===== src/rtl/rv_decode_pkg.sv =====
// Shared RV32I decode definitions: opcode/funct7 constants, ALU op codes, decoded bundle.
package rv_decode_pkg;

  localparam logic [6:0] OP_R    = 7'b0110011;
  localparam logic [6:0] OP_I    = 7'b0010011;
  localparam logic [6:0] F7_BASE = 7'b0000000;
  localparam logic [6:0] F7_ALT  = 7'b0100000;

  localparam logic [2:0] F3_SLL  = 3'b001;
  localparam logic [2:0] F3_SR   = 3'b101;
  localparam logic [2:0] F3_ADD  = 3'b000;

  typedef enum logic [3:0] {
    ALU_ADD  = 4'd0,
    ALU_SUB  = 4'd1,
    ALU_SLL  = 4'd2,
    ALU_SLT  = 4'd3,
    ALU_SLTU = 4'd4,
    ALU_XOR  = 4'd5,
    ALU_SRL  = 4'd6,
    ALU_SRA  = 4'd7,
    ALU_OR   = 4'd8,
    ALU_AND  = 4'd9
  } alu_op_t;

  // Immediate is carried separately so its width can follow the top-level WIDTH.
  typedef struct packed {
    logic [4:0] rd;
    logic [4:0] rs1;
    logic [4:0] rs2;
    alu_op_t    alu_op;
    logic       alu_src_imm;
    logic       reg_write;
    logic       illegal;
  } bundle_t;

endpackage


===== src/rtl/alu_ctrl.sv =====
// Combinational ALU control: opcode/funct3/funct7 -> ALU op plus illegal flag.
// Illegal encodings always report ADD so downstream sees a harmless operation.
module alu_ctrl
  import rv_decode_pkg::*;
(
  input  logic [6:0] opcode_i,
  input  logic [2:0] funct3_i,
  input  logic [6:0] funct7_i,
  output alu_op_t    alu_op_o,
  output logic       illegal_o
);

  alu_op_t base_op;

  always_comb begin
    base_op = ALU_ADD;
    case (funct3_i)
      3'b000: base_op = ALU_ADD;
      3'b001: base_op = ALU_SLL;
      3'b010: base_op = ALU_SLT;
      3'b011: base_op = ALU_SLTU;
      3'b100: base_op = ALU_XOR;
      3'b101: base_op = ALU_SRL;
      3'b110: base_op = ALU_OR;
      3'b111: base_op = ALU_AND;
    endcase
  end

  always_comb begin
    alu_op_o  = ALU_ADD;
    illegal_o = 1'b0;
    if (opcode_i == OP_R) begin
      if (funct7_i == F7_BASE) begin
        alu_op_o = base_op;
      end else if (funct7_i == F7_ALT && funct3_i == F3_ADD) begin
        alu_op_o = ALU_SUB;
      end else if (funct7_i == F7_ALT && funct3_i == F3_SR) begin
        alu_op_o = ALU_SRA;
      end else begin
        illegal_o = 1'b1;
      end
    end else if (opcode_i == OP_I) begin
      // Shift-immediates reuse funct7 as a qualifier; everything else ignores it.
      if (funct3_i == F3_SLL || funct3_i == F3_SR) begin
        if (funct7_i == F7_BASE) begin
          alu_op_o = base_op;
        end else if (funct7_i == F7_ALT && funct3_i == F3_SR) begin
          alu_op_o = ALU_SRA;
        end else begin
          illegal_o = 1'b1;
        end
      end else begin
        alu_op_o = base_op;
      end
    end else begin
      illegal_o = 1'b1;
    end
  end

endmodule


===== src/rtl/inst_decode.sv =====
// RV32I R/I-type decode into a single-entry register; bundle valid one cycle after accept, stalls hold it.
// Halt word (all zero) is swallowed and blocks intake until reset; INST_DECODE_PERF_EN adds perf counters.
module inst_decode
  import rv_decode_pkg::*;
#(
  parameter int WIDTH = 32
) (
  input  logic             iClk,
  input  logic             iRstN,
  input  logic [31:0]      iInst,
  input  logic             iValid,
  output logic             oReady,
  output logic             oValid,
  input  logic             iReady,
  output logic [4:0]       oRd,
  output logic [4:0]       oRs1,
  output logic [4:0]       oRs2,
  output logic [WIDTH-1:0] oImm,
  output logic [3:0]       oAluOp,
  output logic             oAluSrcImm,
  output logic             oRegWrite,
  output logic             oIllegal,
  output logic             oHalt,
  output logic [31:0]      oInstCount,
  output logic [31:0]      oStallCount
);

  bundle_t          bnd_d, bnd_q;
  logic [WIDTH-1:0] imm_d, imm_q;
  logic             vld_q, halt_q;
  logic             accept, is_halt;
  alu_op_t          ctl_op;
  logic             ctl_ill;

  // Ready is held low while in reset so nothing upstream sees a phantom accept.
  assign oReady  = iRstN && !halt_q && (!vld_q || iReady);
  assign accept  = iValid && oReady;
  assign is_halt = (iInst == 32'h0000_0000);

  alu_ctrl u_alu_ctrl (
    .opcode_i  (iInst[6:0]),
    .funct3_i  (iInst[14:12]),
    .funct7_i  (iInst[31:25]),
    .alu_op_o  (ctl_op),
    .illegal_o (ctl_ill)
  );

  always_comb begin
    bnd_d           = '0;
    imm_d           = '0;
    bnd_d.rd        = iInst[11:7];
    bnd_d.rs1       = iInst[19:15];
    bnd_d.rs2       = iInst[24:20];
    bnd_d.alu_op    = ctl_op;
    bnd_d.illegal   = ctl_ill;
    bnd_d.reg_write = !ctl_ill && (iInst[11:7] != 5'd0);
    if (iInst[6:0] == OP_I) begin
      bnd_d.alu_src_imm = 1'b1;
      if (iInst[14:12] == F3_SLL || iInst[14:12] == F3_SR) begin
        imm_d = {{(WIDTH-5){1'b0}}, iInst[24:20]};
      end else begin
        imm_d = {{(WIDTH-12){iInst[31]}}, iInst[31:20]};
      end
    end
  end

  always_ff @(posedge iClk or negedge iRstN) begin
    if (!iRstN) begin
      vld_q  <= 1'b0;
      halt_q <= 1'b0;
      bnd_q  <= '0;
      imm_q  <= '0;
    end else begin
      if (accept && !is_halt) begin
        vld_q <= 1'b1;
        bnd_q <= bnd_d;
        imm_q <= imm_d;
      end else if (iReady) begin
        vld_q <= 1'b0;
      end
      if (accept && is_halt) begin
        halt_q <= 1'b1;
      end
    end
  end

  assign oValid     = vld_q;
  assign oHalt      = halt_q;
  assign oRd        = bnd_q.rd;
  assign oRs1       = bnd_q.rs1;
  assign oRs2       = bnd_q.rs2;
  assign oImm       = imm_q;
  assign oAluOp     = bnd_q.alu_op;
  assign oAluSrcImm = bnd_q.alu_src_imm;
  assign oRegWrite  = bnd_q.reg_write;
  assign oIllegal   = bnd_q.illegal;

`ifdef INST_DECODE_PERF_EN
  logic [31:0] inst_cnt_q, stall_cnt_q;

  always_ff @(posedge iClk or negedge iRstN) begin
    if (!iRstN) begin
      inst_cnt_q  <= '0;
      stall_cnt_q <= '0;
    end else begin
      if (accept) begin
        inst_cnt_q <= inst_cnt_q + 32'd1;
      end
      if (vld_q && !iReady) begin
        stall_cnt_q <= stall_cnt_q + 32'd1;
      end
    end
  end

  assign oInstCount  = inst_cnt_q;
  assign oStallCount = stall_cnt_q;
`else
  assign oInstCount  = '0;
  assign oStallCount = '0;
`endif

endmodule


===== config.mk =====
export PLATFORM = ihp-sg13g2
export DESIGN_NAME = inst_decode
export DESIGN_NICKNAME = d
export VERILOG_FILES = /design/src/rtl/rv_decode_pkg.sv /design/src/rtl/alu_ctrl.sv /design/src/rtl/inst_decode.sv
export SDC_FILE = /design/constraint.sdc
export NUM_CORES = 1
export LEC_CHECK = 0
export BUFFER_PORTS_ARGS = -buffer_cell sg13g2_buf_2
export CELL_PAD_IN_SITES_DETAIL_PLACEMENT = 1
export CELL_PAD_IN_SITES_GLOBAL_PLACEMENT = 1
export CORE_UTILIZATION = 32
export DETAILED_ROUTE_END_ITERATION = 7
export PLACE_DENSITY_LB_ADDON = 0.1
export SLEW_MARGIN = 20
export SYNTH_ARGS = -nofsm -noshare
export SYNTH_HDL_FRONTEND = slang
export SYNTH_HIERARCHICAL = 1
export SYNTH_SLANG_ARGS = --single-unit

===== constraint.sdc =====
create_clock -name iClk -period 1.1 [get_ports iClk]
set_input_delay 0.055 -clock iClk [delete_from_list [all_inputs] [get_ports iClk]]
set_output_delay 0.055 -clock iClk [all_outputs]
set_load 0.005 [all_outputs]

# Word-level counts from Yosys, hierarchy flattened
# Memories as Yosys holds them, arrays and structs flattened.
# Cells that the tools add are included.
[op_classes] muxes=19 reduce_logical=19 n_eq_ne=5
[op_table] operator="$mux 32" count=2
[op_table] operator="$logic_not 32->1" count=1
[op_table] operator="$mux 4" count=6
[op_table] operator="$eq 7x6->1 const B" count=2
[op_table] operator="$mux 1" count=10
[op_table] operator="$logic_and 1x1->1" count=8
[op_table] operator="$eq 7x5->1 const B" count=1
[op_table] operator="$logic_not 7->1" count=1
[op_table] operator="$reduce_bool 5->1" count=1
[op_table] operator="$logic_not 1->1" count=4
[op_table] operator="$eq 3x1->1 const B" count=1
[op_table] operator="$eq 3x3->1 const B" count=1
[op_table] operator="$logic_not 3->1" count=1
[op_table] operator="$mux 3" count=1
[op_table] operator="$logic_or 1x1->1" count=2
[op_table] operator="$reduce_bool 2->1" count=1
[word_totals] elab_cells=54 romBits=32 inputBits=36 n_memories=1 regBits=56 output_inout_bits=121
[mem_list] name="(name not given)" depth=8 word_bits=4 read_ports=1 rd_ports_with_merged_regs=0 write_ports=0 line_no="alu_ctrl.sv:17" rtl="case (funct3_i)"

# Logic depth before layout (Yosys ltp)
# Gate-level depths: netlist (run 1).
[logic_depth] ltp_word=9 mapped_depth=7 depth_no_buf=6

# Hierarchy
# The synthesis (run 1) kept the hierarchy.
[by_module_without_submodules] mod="inst_decode" instances=1 area_per_inst_um2=3492.7 seq_area_each_um2=1763.6 cells_per_inst=216
[by_module_without_submodules] mod="alu_ctrl" instances=1 area_per_inst_um2=433.6 seq_area_each_um2=0.0 cells_per_inst=43

# Worst setup path after synthesis (run 1)
# No wires, ideal clock.
[synth_timing] path_type="in2reg" start="input iInst[12]" end="register bnd_q (netlist bit oAluOp[2])" required_time_ns=0.982 cell_stages=7 setup_time_ns=0.118 setup_slack_ns=0.168 arrival_time_ns=0.813 path_buffers=2 path_cell_list="nor4_2 nand4_1 nor3_2 nor2_2 buf_8 buf_16 mux2_1"
[synth_between] elab_chain_cells=7 word_cells_on_any_way=17 classes_between="2 x eq/ne; 7 x mux; 7 x reduce/logical; 1 x memory"
[synth_rtl] element="start: declaration" line_no="inst_decode.sv:10" rtl="input logic [31:0] iInst,"
[synth_rtl] element="branches (longest 7 deep; another with $mem_v2 8x4)"
[synth_rtl] element="end signal: assignment" line_no="inst_decode.sv:76" rtl="bnd_q <= bnd_d;"
[synth_rtl] element="end: declaration" line_no="inst_decode.sv:28" rtl="bundle_t bnd_d, bnd_q;"
# Parallel ways; which one is timed is not known.
# A chain may end at the register's enable or synchronous reset.

# Final worst setup path (run 1)
[layout_timing] start="register halt_q, in the netlist oHalt" end="register bnd_q (netlist bit oRs2[3])"
[layout_between] elab_chain_cells=5
[layout_rtl] element="start: declaration" line_no="inst_decode.sv:30" rtl="logic vld_q, halt_q;"
[layout_rtl] element="start signal: assignment" line_no="inst_decode.sv:70" rtl="halt_q <= 1'b0;"
[layout_rtl] element="start signal: assignment" line_no="inst_decode.sv:82" rtl="halt_q <= 1'b1;"
[layout_rtl] element="$logic_not 1->1" line_no="inst_decode.sv:36" rtl="assign oReady = iRstN && !halt_q && (!vld_q || iReady);"
[layout_rtl] element="$logic_and 1x1->1 (2 in series)" line_no="inst_decode.sv:36"
[layout_rtl] element="$logic_and 1x1->1" line_no="inst_decode.sv:37" rtl="assign accept = iValid && oReady;"
[layout_rtl] element="$logic_and 1x1->1" line_no="inst_decode.sv:74" rtl="if (accept && !is_halt) begin"
# No other way between the ends.

==> impl_metrics.csv, run 1 <==
group,metric,value,unit
routing,viasPerCell,4.80,
yosys,synth-compound-area-share,0.0633,
yosys,syn_area,0.00393,mm²
outcome,status,"finished, final reports clean",
layout,final-seq-area,0.00176,mm²
layout,utilization,0.429,
clock_tree,h-tree-depth,3,
routing,wl_metal4,75,µm
worst_setup_path,timing.rr.start,"oHalt",
power_and_ir_drop,power_leakage,404,nW
sta,finalSetupTns,0,ns
place,place_congestion,0.556,
global_routing,grt_pass1_vias,2066,
floorplan,die_x,146,µm
floorplan,pin_count,157,
routing,wire_per_inst,28.4,µm
yosys,yosysSeqAreaShare,0.449,
clock_tree,clockBufferDepth,2,
yosys,synth_area_leaders,"dfrbpq_1 45%, buf_1 16%, mux2_1 8.3%",
routing,antenna_left,0,
yosys,yosys_warnings,4,
yosys,avgSynthCellArea,15.2,µm²
floorplan,die_h,146,µm
routing,firstDrtPassIters,4,
power_and_ir_drop,fin_total_pwr,2.92,mW
clock_tree,clock_latency,0.23,ns
place,dp.cells,362,
routing,drt-total-wl,10800,µm
yosys,yosys.area_share.simple,0.180,
clock_tree,cts_tree,"done",
yosys,postSynthRegisterBits,36,
layout,layout-drive-gt1-share,0.326,
global_routing,gr-total-overflow,0,
routing,wl_metal3,4690,µm
worst_setup_path,crit_path_start_kind,"flop",
sta,timing.final.crit_share,0.906,
sta,min_period,0.997,ns
global_routing,grt_pass1_wl,15600,µm
floorplan,rows,28,
layout,antennaDiodeCount,0,
sta,hold_viol,0,
min_path,hold_start,"iInst[24]",
worst_setup_path,cp_top_family,"simple AND/OR/NAND/NOR gates",
routing,route.detailed.drc,0,
floorplan,core-area,0.0117,mm²
layout,areaGrowthSynthToFinish,27.7,%
sta,slew_headroom,0.869,
layout,multi_input_area,0.00130,mm²
routing,vias,1825,
layout,mostFrequentLayoutCells,"102 x buf_2, 64 x tielo, 36 x dfrbpq_1",
routing,drt_iter0_markers,64,
yosys,syn_inst,259,
worst_setup_path,worstSetupStartpoint,"oHalt",
yosys,yosys.area.top_type_share,0.449,
global_routing,grt_usage,0.0682,
layout,fin_nets,414,
layout,final_common_cell,"buf_2",
floorplan,dieArea,0.0212,mm²
yosys,synth_comb_area_leader,"buffers and inverters",
power_and_ir_drop,ir_drop,0.00630,V
worst_setup_path,crit_fanout,6,
worst_setup_path,slowest_delay,0.20,ns
worst_setup_path,worstPathCellList,"nor2b_1, nand3_1, nor2_2, buf_2, buf_2, mux2_1",
worst_setup_path,worstPathArrival,1.11,ns
layout,fill_cells,874,
clock_tree,tritoncts.num_buffers,9,
sta,drv_fanout,0,
floorplan,initial_core_util,0.336,
routing,wl_metal2,6010,µm
global_routing,grt_max_degree,9,
worst_setup_path,end_kind,"flop",
yosys,synthXorXnorAreaFrac,0.00370,
floorplan,num_tap_cells,0,
sta,worstMarginPinSlew,0.327,ns
yosys,synth_mux_area_frac,0.0832,
job,drv_cap,0,
layout,instances_no_fill,380,
clock_tree,cts.sinks,36,
min_path,hold_class,"in -> reg",
worst_setup_path,crit_type,"reg -> reg",
power_and_ir_drop,pwr_density_cell,582,mW/mm²
place,portBuffers,92,
clock_tree,cts.reportedPaths.clkPinSlew,0.04,ns
worst_setup_path,slowest_stage,"dfrbpq_1",
yosys,synth_top_area_cell,"dfrbpq_1",
worst_setup_path,cp_data_required_time,1.21,ns
worst_setup_path,crit_path_frequent_cell,"buf_2",
sta,fmax,1000,MHz
sta,slew_violations,0,
place,place_hpwl,9380,µm
global_routing,antenna_found_initial,0,
sta,rsz0062_at_grt,"false",
sta,skew,0.00403,ns
yosys,ys_types,35,
clock_tree,root_buffer,"buf_4",
sta,final-setup-viol-count,0,
worst_setup_path,worst-path-buf-inv,2,
routing,maxUsedRoutingLayer,"Metal4",
what timing repair did:
item,CTS,global route
resized for setup,0,3
endpoints found under the hold margin,2,0
hold buffers,2,0
setup endpoints to repair,0,17
setup buffers,0,3
synthesized netlist by cell type (all sizes together):
master	instances
buf	89
dfrbpq	36
inv	21
o21ai	21
mux2	18
nand3	14
nand2	10
nor4	10
nor2	7
nand2b	5
nand4	4
nor3	4
and2	3
a22oi	2
and4	2
or2	2
or3	2
a21o	1
a21oi	1
a221oi	1
and3	1
nand3b	1
nor2b	1
or4	1
tielo	1
xnor2	1
per-stage QoR:
step	cell area (µm²)	hold slack (ns)	worst slack, ns
final	5020	0.0163	0.103
after global routing	5020	0.00248	0.00635
after CTS	4970	0.00825	0.0164
after detailed placement	4790	0.235	-0.0355
after global placement	4790	0.232	-0.0294
after floorplan	4380	0.151	0.168
per-layer routing:
layer,track usage,vias to the layer above
Metal2,0.173,820
Metal4,0,0
Metal1,-,987
Metal5,0,-
Metal3,0.107,18
worst reg2reg max path, stage delays in order, from the launching register on:
cell	delay, ns
dfrbpq_1	0.20
nor2b_1	0.10
nand3_1	0.13
nor2_2	0.08
buf_2	0.10
buf_2	0.11
mux2_1	0.17
sequential cells by signal, indices dropped and copies added (netlist names):
signal / flops
oImm: 12
oValid: 1
oRegWrite: 1
oAluOp: 4
oHalt: 1
oRs2: 5
oIllegal: 1
oAluSrcImm: 1
oRs1: 5
oRd: 5
area by class of cell:
type                            instances  area share
Timing Repair Buffer                  134       0.244
Inverter                               21      0.0228
Clock buffer                            9      0.0260
Sequential cell                        36       0.352
Tie cell                               64      0.0926
Multi-Input combinational cell        112       0.258
Clock inverter                          4     0.00434
logic make-up (layout without fill, tap and decap cells):
| kind of cell | Yosys count | after routing |
|---|---|---|
| other | 1 | 64 |
| muxes | 18 | 18 |
| AOI/OAI and AO/OA | 26 | 26 |
| and+or+nand+nor | 67 | 67 |
| DFF | 36 | 36 |
| buffers and inverters | 110 | 168 |
| xor gates and xnor gates | 1 | 1 |
final timing paths:
| kind | end | slack, ns | cells past startpoint |
|---|---|---|---|
| max in group asynchronous | oImm[3] | 0.35 | 4 |
| min in group asynchronous | oAluOp[0] | 0.21 | 2 |
| min | oImm[4] | 0.02 | 3 |
| max reg2reg | oRs2[3] | 0.10 | 6 |
| max | oRs2[3] | 0.10 | 6 |
| min reg2reg | oImm[1] | 0.30 | 2 |
power by group:
group          internal, mW  switching [mW]
sequential             1.88          0.0345
clock                 0.310           0.309
combinational         0.192           0.187
Note: power is estimated with default switching activity, not from simulation.
==> run 2: changes to the inputs <==
- BUFFER_PORTS_ARGS: -buffer_cell sg13g2_buf_2 -> -buffer_cell sg13g2_buf_4
==> run 2 against run 1 <==
First-iteration DRC count grew 22%. Clock power rose by 3%. Worst hold slack improved by 0.0081 ns. Final cell count increased by 2.6%. Sequential share of layout area shrank 4.3 points. Via count is 4.5% higher. Routed wire length up 2.1%. Global-route usage increased by 0.26 points. Combinational power increased by 27%. Largest cell class is now non-clock buffers. Highest routed layer unchanged.
==> impl_metrics.csv, run 2 (same netlist as run 1, synthesis figures left out) <==
group,metric,value,unit
outcome,status,"finished, final reports clean",
routing,route.detailed.drc,0,
routing,wl_metal2,5990,µm
sta,slew_headroom,0.900,
worst_setup_path,crit_path_start_kind,"input pin",
place,dp_slack,-0.0444,ns
layout,fin_nets,424,
global_routing,use_metal2,0.180,
floorplan,num_tap_cells,0,
floorplan,rows,28,
routing,vias,1907,
clock_tree,cts_tree,"done",
job,drv_cap,0,
global_routing,busiest_layer,"Metal2",
routing,viasPerCell,4.89,
power_and_ir_drop,power_leakage,378,nW
routing,wl_metal3,5000,µm
sta,timing.final.crit_share,0.944,
sta,hold_slack,0.0244,ns
layout,final_common_cell,"buf_4",
global_routing,gr-total-overflow,0,
sta,min_period,1.04,ns
clock_tree,cts.reportedPaths.clkPinSlew,0.04,ns
routing,drt-total-wl,11000,µm
global_routing,antenna_found_initial,0,
power_and_ir_drop,pwr_density_cell,532,mW/mm²
clock_tree,clock_latency,0.23,ns
routing,antenna_left,0,
sta,slew_violations,0,
worst_setup_path,end_kind,"flop",
floorplan,core-area,0.0117,mm²
worst_setup_path,crit_fanout,7,
clock_tree,root_buffer,"buf_4",
place,place_congestion,0.539,
layout,layout-drive-gt1-share,0.310,
floorplan,initial_core_util,0.336,
clock_tree,cts.sinks,36,
floorplan,dieArea,0.0212,mm²
sta,skew,0.00295,ns
sta,drv_fanout,0,
sta,worstMarginPinSlew,0.250,ns
floorplan,die_h,146,µm
sta,final-setup-viol-count,0,
routing,wl_metal4,18,µm
place,place_hpwl,9290,µm
routing,drt_iter0_markers,78,
place,portBuffers,92,
worst_setup_path,cp_data_required_time,1.21,ns
global_routing,grtUsagemetal4,0,
global_routing,grt_usage,0.0708,
floorplan,pin_count,157,
worst_setup_path,worstPathArrival,1.15,ns
sta,fmax,963,MHz
min_path,hold_class,"in -> reg",
global_routing,grt_max_degree,9,
clock_tree,tritoncts.num_buffers,9,
routing,firstDrtPassIters,4,
global_routing,grt_pass1_vias,2136,
sta,setup_ws,0.0620,ns
worst_setup_path,crit_type,"in -> reg",
layout,mostFrequentLayoutCells,"103 x buf_4, 64 x tielo, 36 x dfrbpq_1",
sta,rsz0062_at_grt,"false",
layout,largest_register_ff_count,12,
global_routing,gr-usage-metal3,0.111,
clock_tree,clockBufferDepth,2,
routing,wire_per_inst,28.2,µm
clock_tree,h-tree-depth,3,
sta,hold_viol,0,
power_and_ir_drop,ir_drop,0.00401,V
floorplan,die_x,146,µm
layout,antennaDiodeCount,0,
global_routing,grt_pass1_wl,16200,µm
layout,areaGrowthSynthToFinish,45.6,%
[run 2: cell types whose count changed in the layout (fill, tap and decap cells not counted), sizes merged]
cell / change
buf: -2
dlygate4sd3: +12
[run 2: repair_timing]
| action | 4_1_cts | 5_1_grt |
|---|---|---|
| hold buffers | 8 | 6 |
| endpoints found under the setup margin | 0 | 11 |
| endpoints found under the hold margin | 8 | 6 |
| setup buffers | 0 | 1 |
| gates resized for setup | 0 | 1 |
[run 2: power breakdown]
part           internal, mW  switching (mW)  total (mW)
logic                 0.290           0.191       0.482
registers              1.88          0.0383        1.92
clock network         0.311           0.325       0.636
total                  2.48           0.554        3.04
[run 2: area by class of cell]
| class | count | area [µm²] |
|---|---|---|
| Multi-Input combinational cell | 112 | 1300 |
| Clock inverter | 4 | 21.8 |
| Timing Repair Buffer | 144 | 1930 |
| Inverter | 21 | 114 |
| Tie cell | 64 | 464 |
| Sequential cell | 36 | 1760 |
| Clock buffer | 9 | 131 |
| Fill cell | 828 | 5970 |
[run 2: worst max-delay path, stage by stage]
cell           delay [ns]
dlygate4sd3_1        0.37
buf_4                0.08
nand2b_1             0.13
nor3_2               0.14
nor2_2               0.07
buf_8                0.09
buf_4                0.09
mux2_1               0.13
[run 2: layer usage]
metal	vias to the layer above	part of all wire
Metal2	892	0.54
Metal5	-	0
Metal1	1007	-
Metal3	8	0.45
Metal4	0	0.0016
[run 2: metrics by stage]
step                total power, mW  cell area (µm²)  std cells  TNS [ns]   util
floorplan                      2.14             4380        322         0      -
global route                   3.17             5720        390         0  0.489
global placement               2.38             5310        362    -0.144  0.455
detailed placement             2.38             5310        362    -0.546  0.455
CTS                            3.04             5590        383         0  0.479
finish                         3.04             5720        390         0  0.489
[run 2: path summary, 6_finish.rpt]
path | slack, ns | to | startpoint | cells after the start
max in group asynchronous | 0.36 | oRd[2] | iRstN | 5
min in group asynchronous | 0.13 | oAluOp[1] | iRstN | 2
setup / recovery | 0.06 | oRs2[3] | iInst[9] | 8
hold / removal | 0.02 | oRd[3] | iInst[10] | 2
setup reg to reg | 0.09 | oImm[2] | oHalt | 7
hold reg to reg | 0.30 | oImm[3] | oImm[3] | 2
==> run 3: changes to the inputs <==
- CORE_UTILIZATION: 32 -> 31
- SKIP_LAST_GASP: unset -> 1
- SYNTH_HIERARCHICAL: 1 -> unset
==> run 3 against run 2 <==
Synthesized cell count shrank 4.2%. Routed wire length decreased by 4.7%. Sequential power about the same. Total power rose by 1.7%. Global-route usage down 0.27 points. Final cell count decreased by 0.51%. Register-to-register slack got worse by 0.06 ns. Clock power barely moved. Critical path type is now reg -> reg.
==> impl_metrics.csv, run 3 <==
group,metric,value,unit
outcome,status,"finished, final reports clean",
layout,mostFrequentLayoutCells,"101 x buf_4, 64 x tielo, 40 x buf_1",
layout,largest_register_ff_count,12,
floorplan,num_tap_cells,0,
routing,drt_iter0_markers,81,
sta,setup_ws,0.0306,ns
sta,hold_slack,0.0192,ns
floorplan,rows,28,
min_path,hold_class,"in -> reg",
clock_tree,cts_tree,"done",
clock_tree,clockBufferDepth,2,
yosys,synth_comb_area_leader,"buffers and inverters",
yosys,yosysSeqAreaShare,0.477,
sta,slew_violations,0,
worst_setup_path,crit_fanout,8,
clock_tree,h-tree-depth,3,
power_and_ir_drop,pwr_density_cell,539,mW/mm²
worst_setup_path,worstPathArrival,1.19,ns
sta,finalSetupTns,0,ns
layout,layout-drive-gt1-share,0.317,
place,dp_slack,-0.103,ns
place,place_hpwl,8990,µm
clock_tree,cts.reportedPaths.clkPinSlew,0.04,ns
routing,drt-total-wl,10500,µm
global_routing,grt_max_degree,9,
layout,fill_cells,823,
worst_setup_path,end_kind,"flop",
clock_tree,root_buffer,"buf_4",
floorplan,die_x,144,µm
routing,viasPerCell,4.72,
place,dp.cells,363,
yosys,yosys.area_share.simple,0.139,
global_routing,gr-total-overflow,0,
yosys,yosys_warnings,1,
routing,vias,1832,
sta,min_period,1.07,ns
yosys,synth_top_flop_cell,"dfrbpq_1",
yosys,synth_area_leaders,"dfrbpq_1 48%, buf_1 16%, mux2_1 8.8%",
power_and_ir_drop,fin_total_pwr,3.09,mW
sta,final-setup-viol-count,0,
sta,fmax,935,MHz
layout,final_area,0.00573,mm²
yosys,syn_inst,248,
power_and_ir_drop,power_leakage,369,nW
worst_setup_path,crit_type,"reg -> reg",
sta,rsz0062_at_grt,"true",
sta,worstMarginPinSlew,0.226,ns
job,drv_cap,0,
layout,antennaDiodeCount,0,
clock_tree,cts.sinks,36,
yosys,synthXorXnorAreaFrac,0,
yosys,synth_mux_area_frac,0.0883,
floorplan,core-area,0.0115,mm²
yosys,syn_area,0.00370,mm²
floorplan,pin_count,157,
yosys,ys_types,26,
worst_setup_path,crit_path_start_kind,"flop",
yosys,synth_top_area_cell,"dfrbpq_1",
layout,final_common_cell,"buf_4",
layout,fin_nets,422,
floorplan,die_h,144,µm
global_routing,antenna_found_initial,0,
layout,instances_no_fill,388,
routing,wire_per_inst,27.0,µm
sta,hold_viol,0,
sta,slew_headroom,0.910,
clock_tree,clock_latency,0.23,ns
sta,timing.final.crit_share,0.972,
layout,utilization,0.497,
clock_tree,tritoncts.num_buffers,9,
yosys,postSynthRegisterBits,36,
yosys,synth-compound-area-share,0.0760,
routing,antenna_left,0,
global_routing,grt_pass1_vias,2054,
yosys,synth.most_common_cell,"buf_1",
place,portBuffers,92,
routing,route.detailed.drc,0,
sta,drv_fanout,0,
routing,firstDrtPassIters,4,
worst_setup_path,cp_data_required_time,1.22,ns
yosys,synth_common_cells,"84 x buf_1, 36 x dfrbpq_1, 19 x inv_1, 19 x o21ai_1, 18 x mux2_1",
yosys,yosys.area.top_type_share,0.477,
power_and_ir_drop,ir_drop,0.00590,V
global_routing,grt_pass1_wl,15500,µm
layout,areaGrowthSynthToFinish,54.9,%
sta,skew,0.00659,ns
place,place_congestion,0.526,
yosys,avgSynthCellArea,14.9,µm²
place,placed_cell_area,0.00528,mm²
global_routing,grt_usage,0.0680,
floorplan,initial_core_util,0.321,
floorplan,dieArea,0.0208,mm²
==> run 3: worst max-delay path, stage by stage, from the launching register on <==
cell and delay (ns):
dfrbpq_1 0.18, nor2b_2 0.09, nor3_2 0.12, nand2_2 0.09, nor2_2 0.11, buf_2 0.12, buf_8 0.09, mux2_1 0.15
==> run 3: cell families after synthesis <==
group / Yosys count
flip-flops: 36
AO/OA/AOI/OAI: 30
other: 1
AND/OR/NAND/NOR: 53
buffers and inverters: 110
multiplexers: 18
==> run 3: area by class of cell <==
type / count / area [µm²] / share of cell area
clock buffer: 9 / 131 / 0.0228
clock inverter: 4 / 21.8 / 0.00380
inverter: 19 / 103 / 0.0180
multi-input combinational: 101 / 1140 / 0.198
sequential: 36 / 1770 / 0.308
tie: 64 / 464 / 0.0810
timing repair buffer: 155 / 2110 / 0.368
==> run 3: metal layers <==
metal / vias to the layer above / track usage / routed length (µm)
Metal4: 0 / 0 / 76
Metal5: - / 0 / 0
Metal2: 830 / 0.177 / 5770
Metal3: 14 / 0.104 / 4640
Metal1: 988 / - / -
==> run 3: worst paths after layout <==
kind | slack (ns) | from | to | cells past startpoint
hold / removal | 0.02 | iInst[30] | oImm[10] | 3
min in group asynchronous | 0.12 | iRstN | oRs2[3] | 2
hold reg to reg | 0.31 | oAluOp[3] | oAluOp[3] | 2
setup reg to reg | 0.03 | oValid | oAluSrcImm | 7
max in group asynchronous | 0.28 | iRstN | oRs2[0] | 4
setup / recovery | 0.03 | oValid | oAluSrcImm | 7
==> run 3: what timing repair did <==
item / 4_1_cts / 5_1_grt
setup endpoints to repair: 26 / 21
gates resized for setup: 2 / 12
pin swaps: 1 / 9
hold buffers: 4 / 4
setup buffers: 0 / 4
hold endpoints to repair: 4 / 4
==> run 3: report_power, final <==
part           switching (mW)  internal, mW
Combinational           0.191         0.327
Sequential             0.0411          1.90
Clock                   0.323         0.311
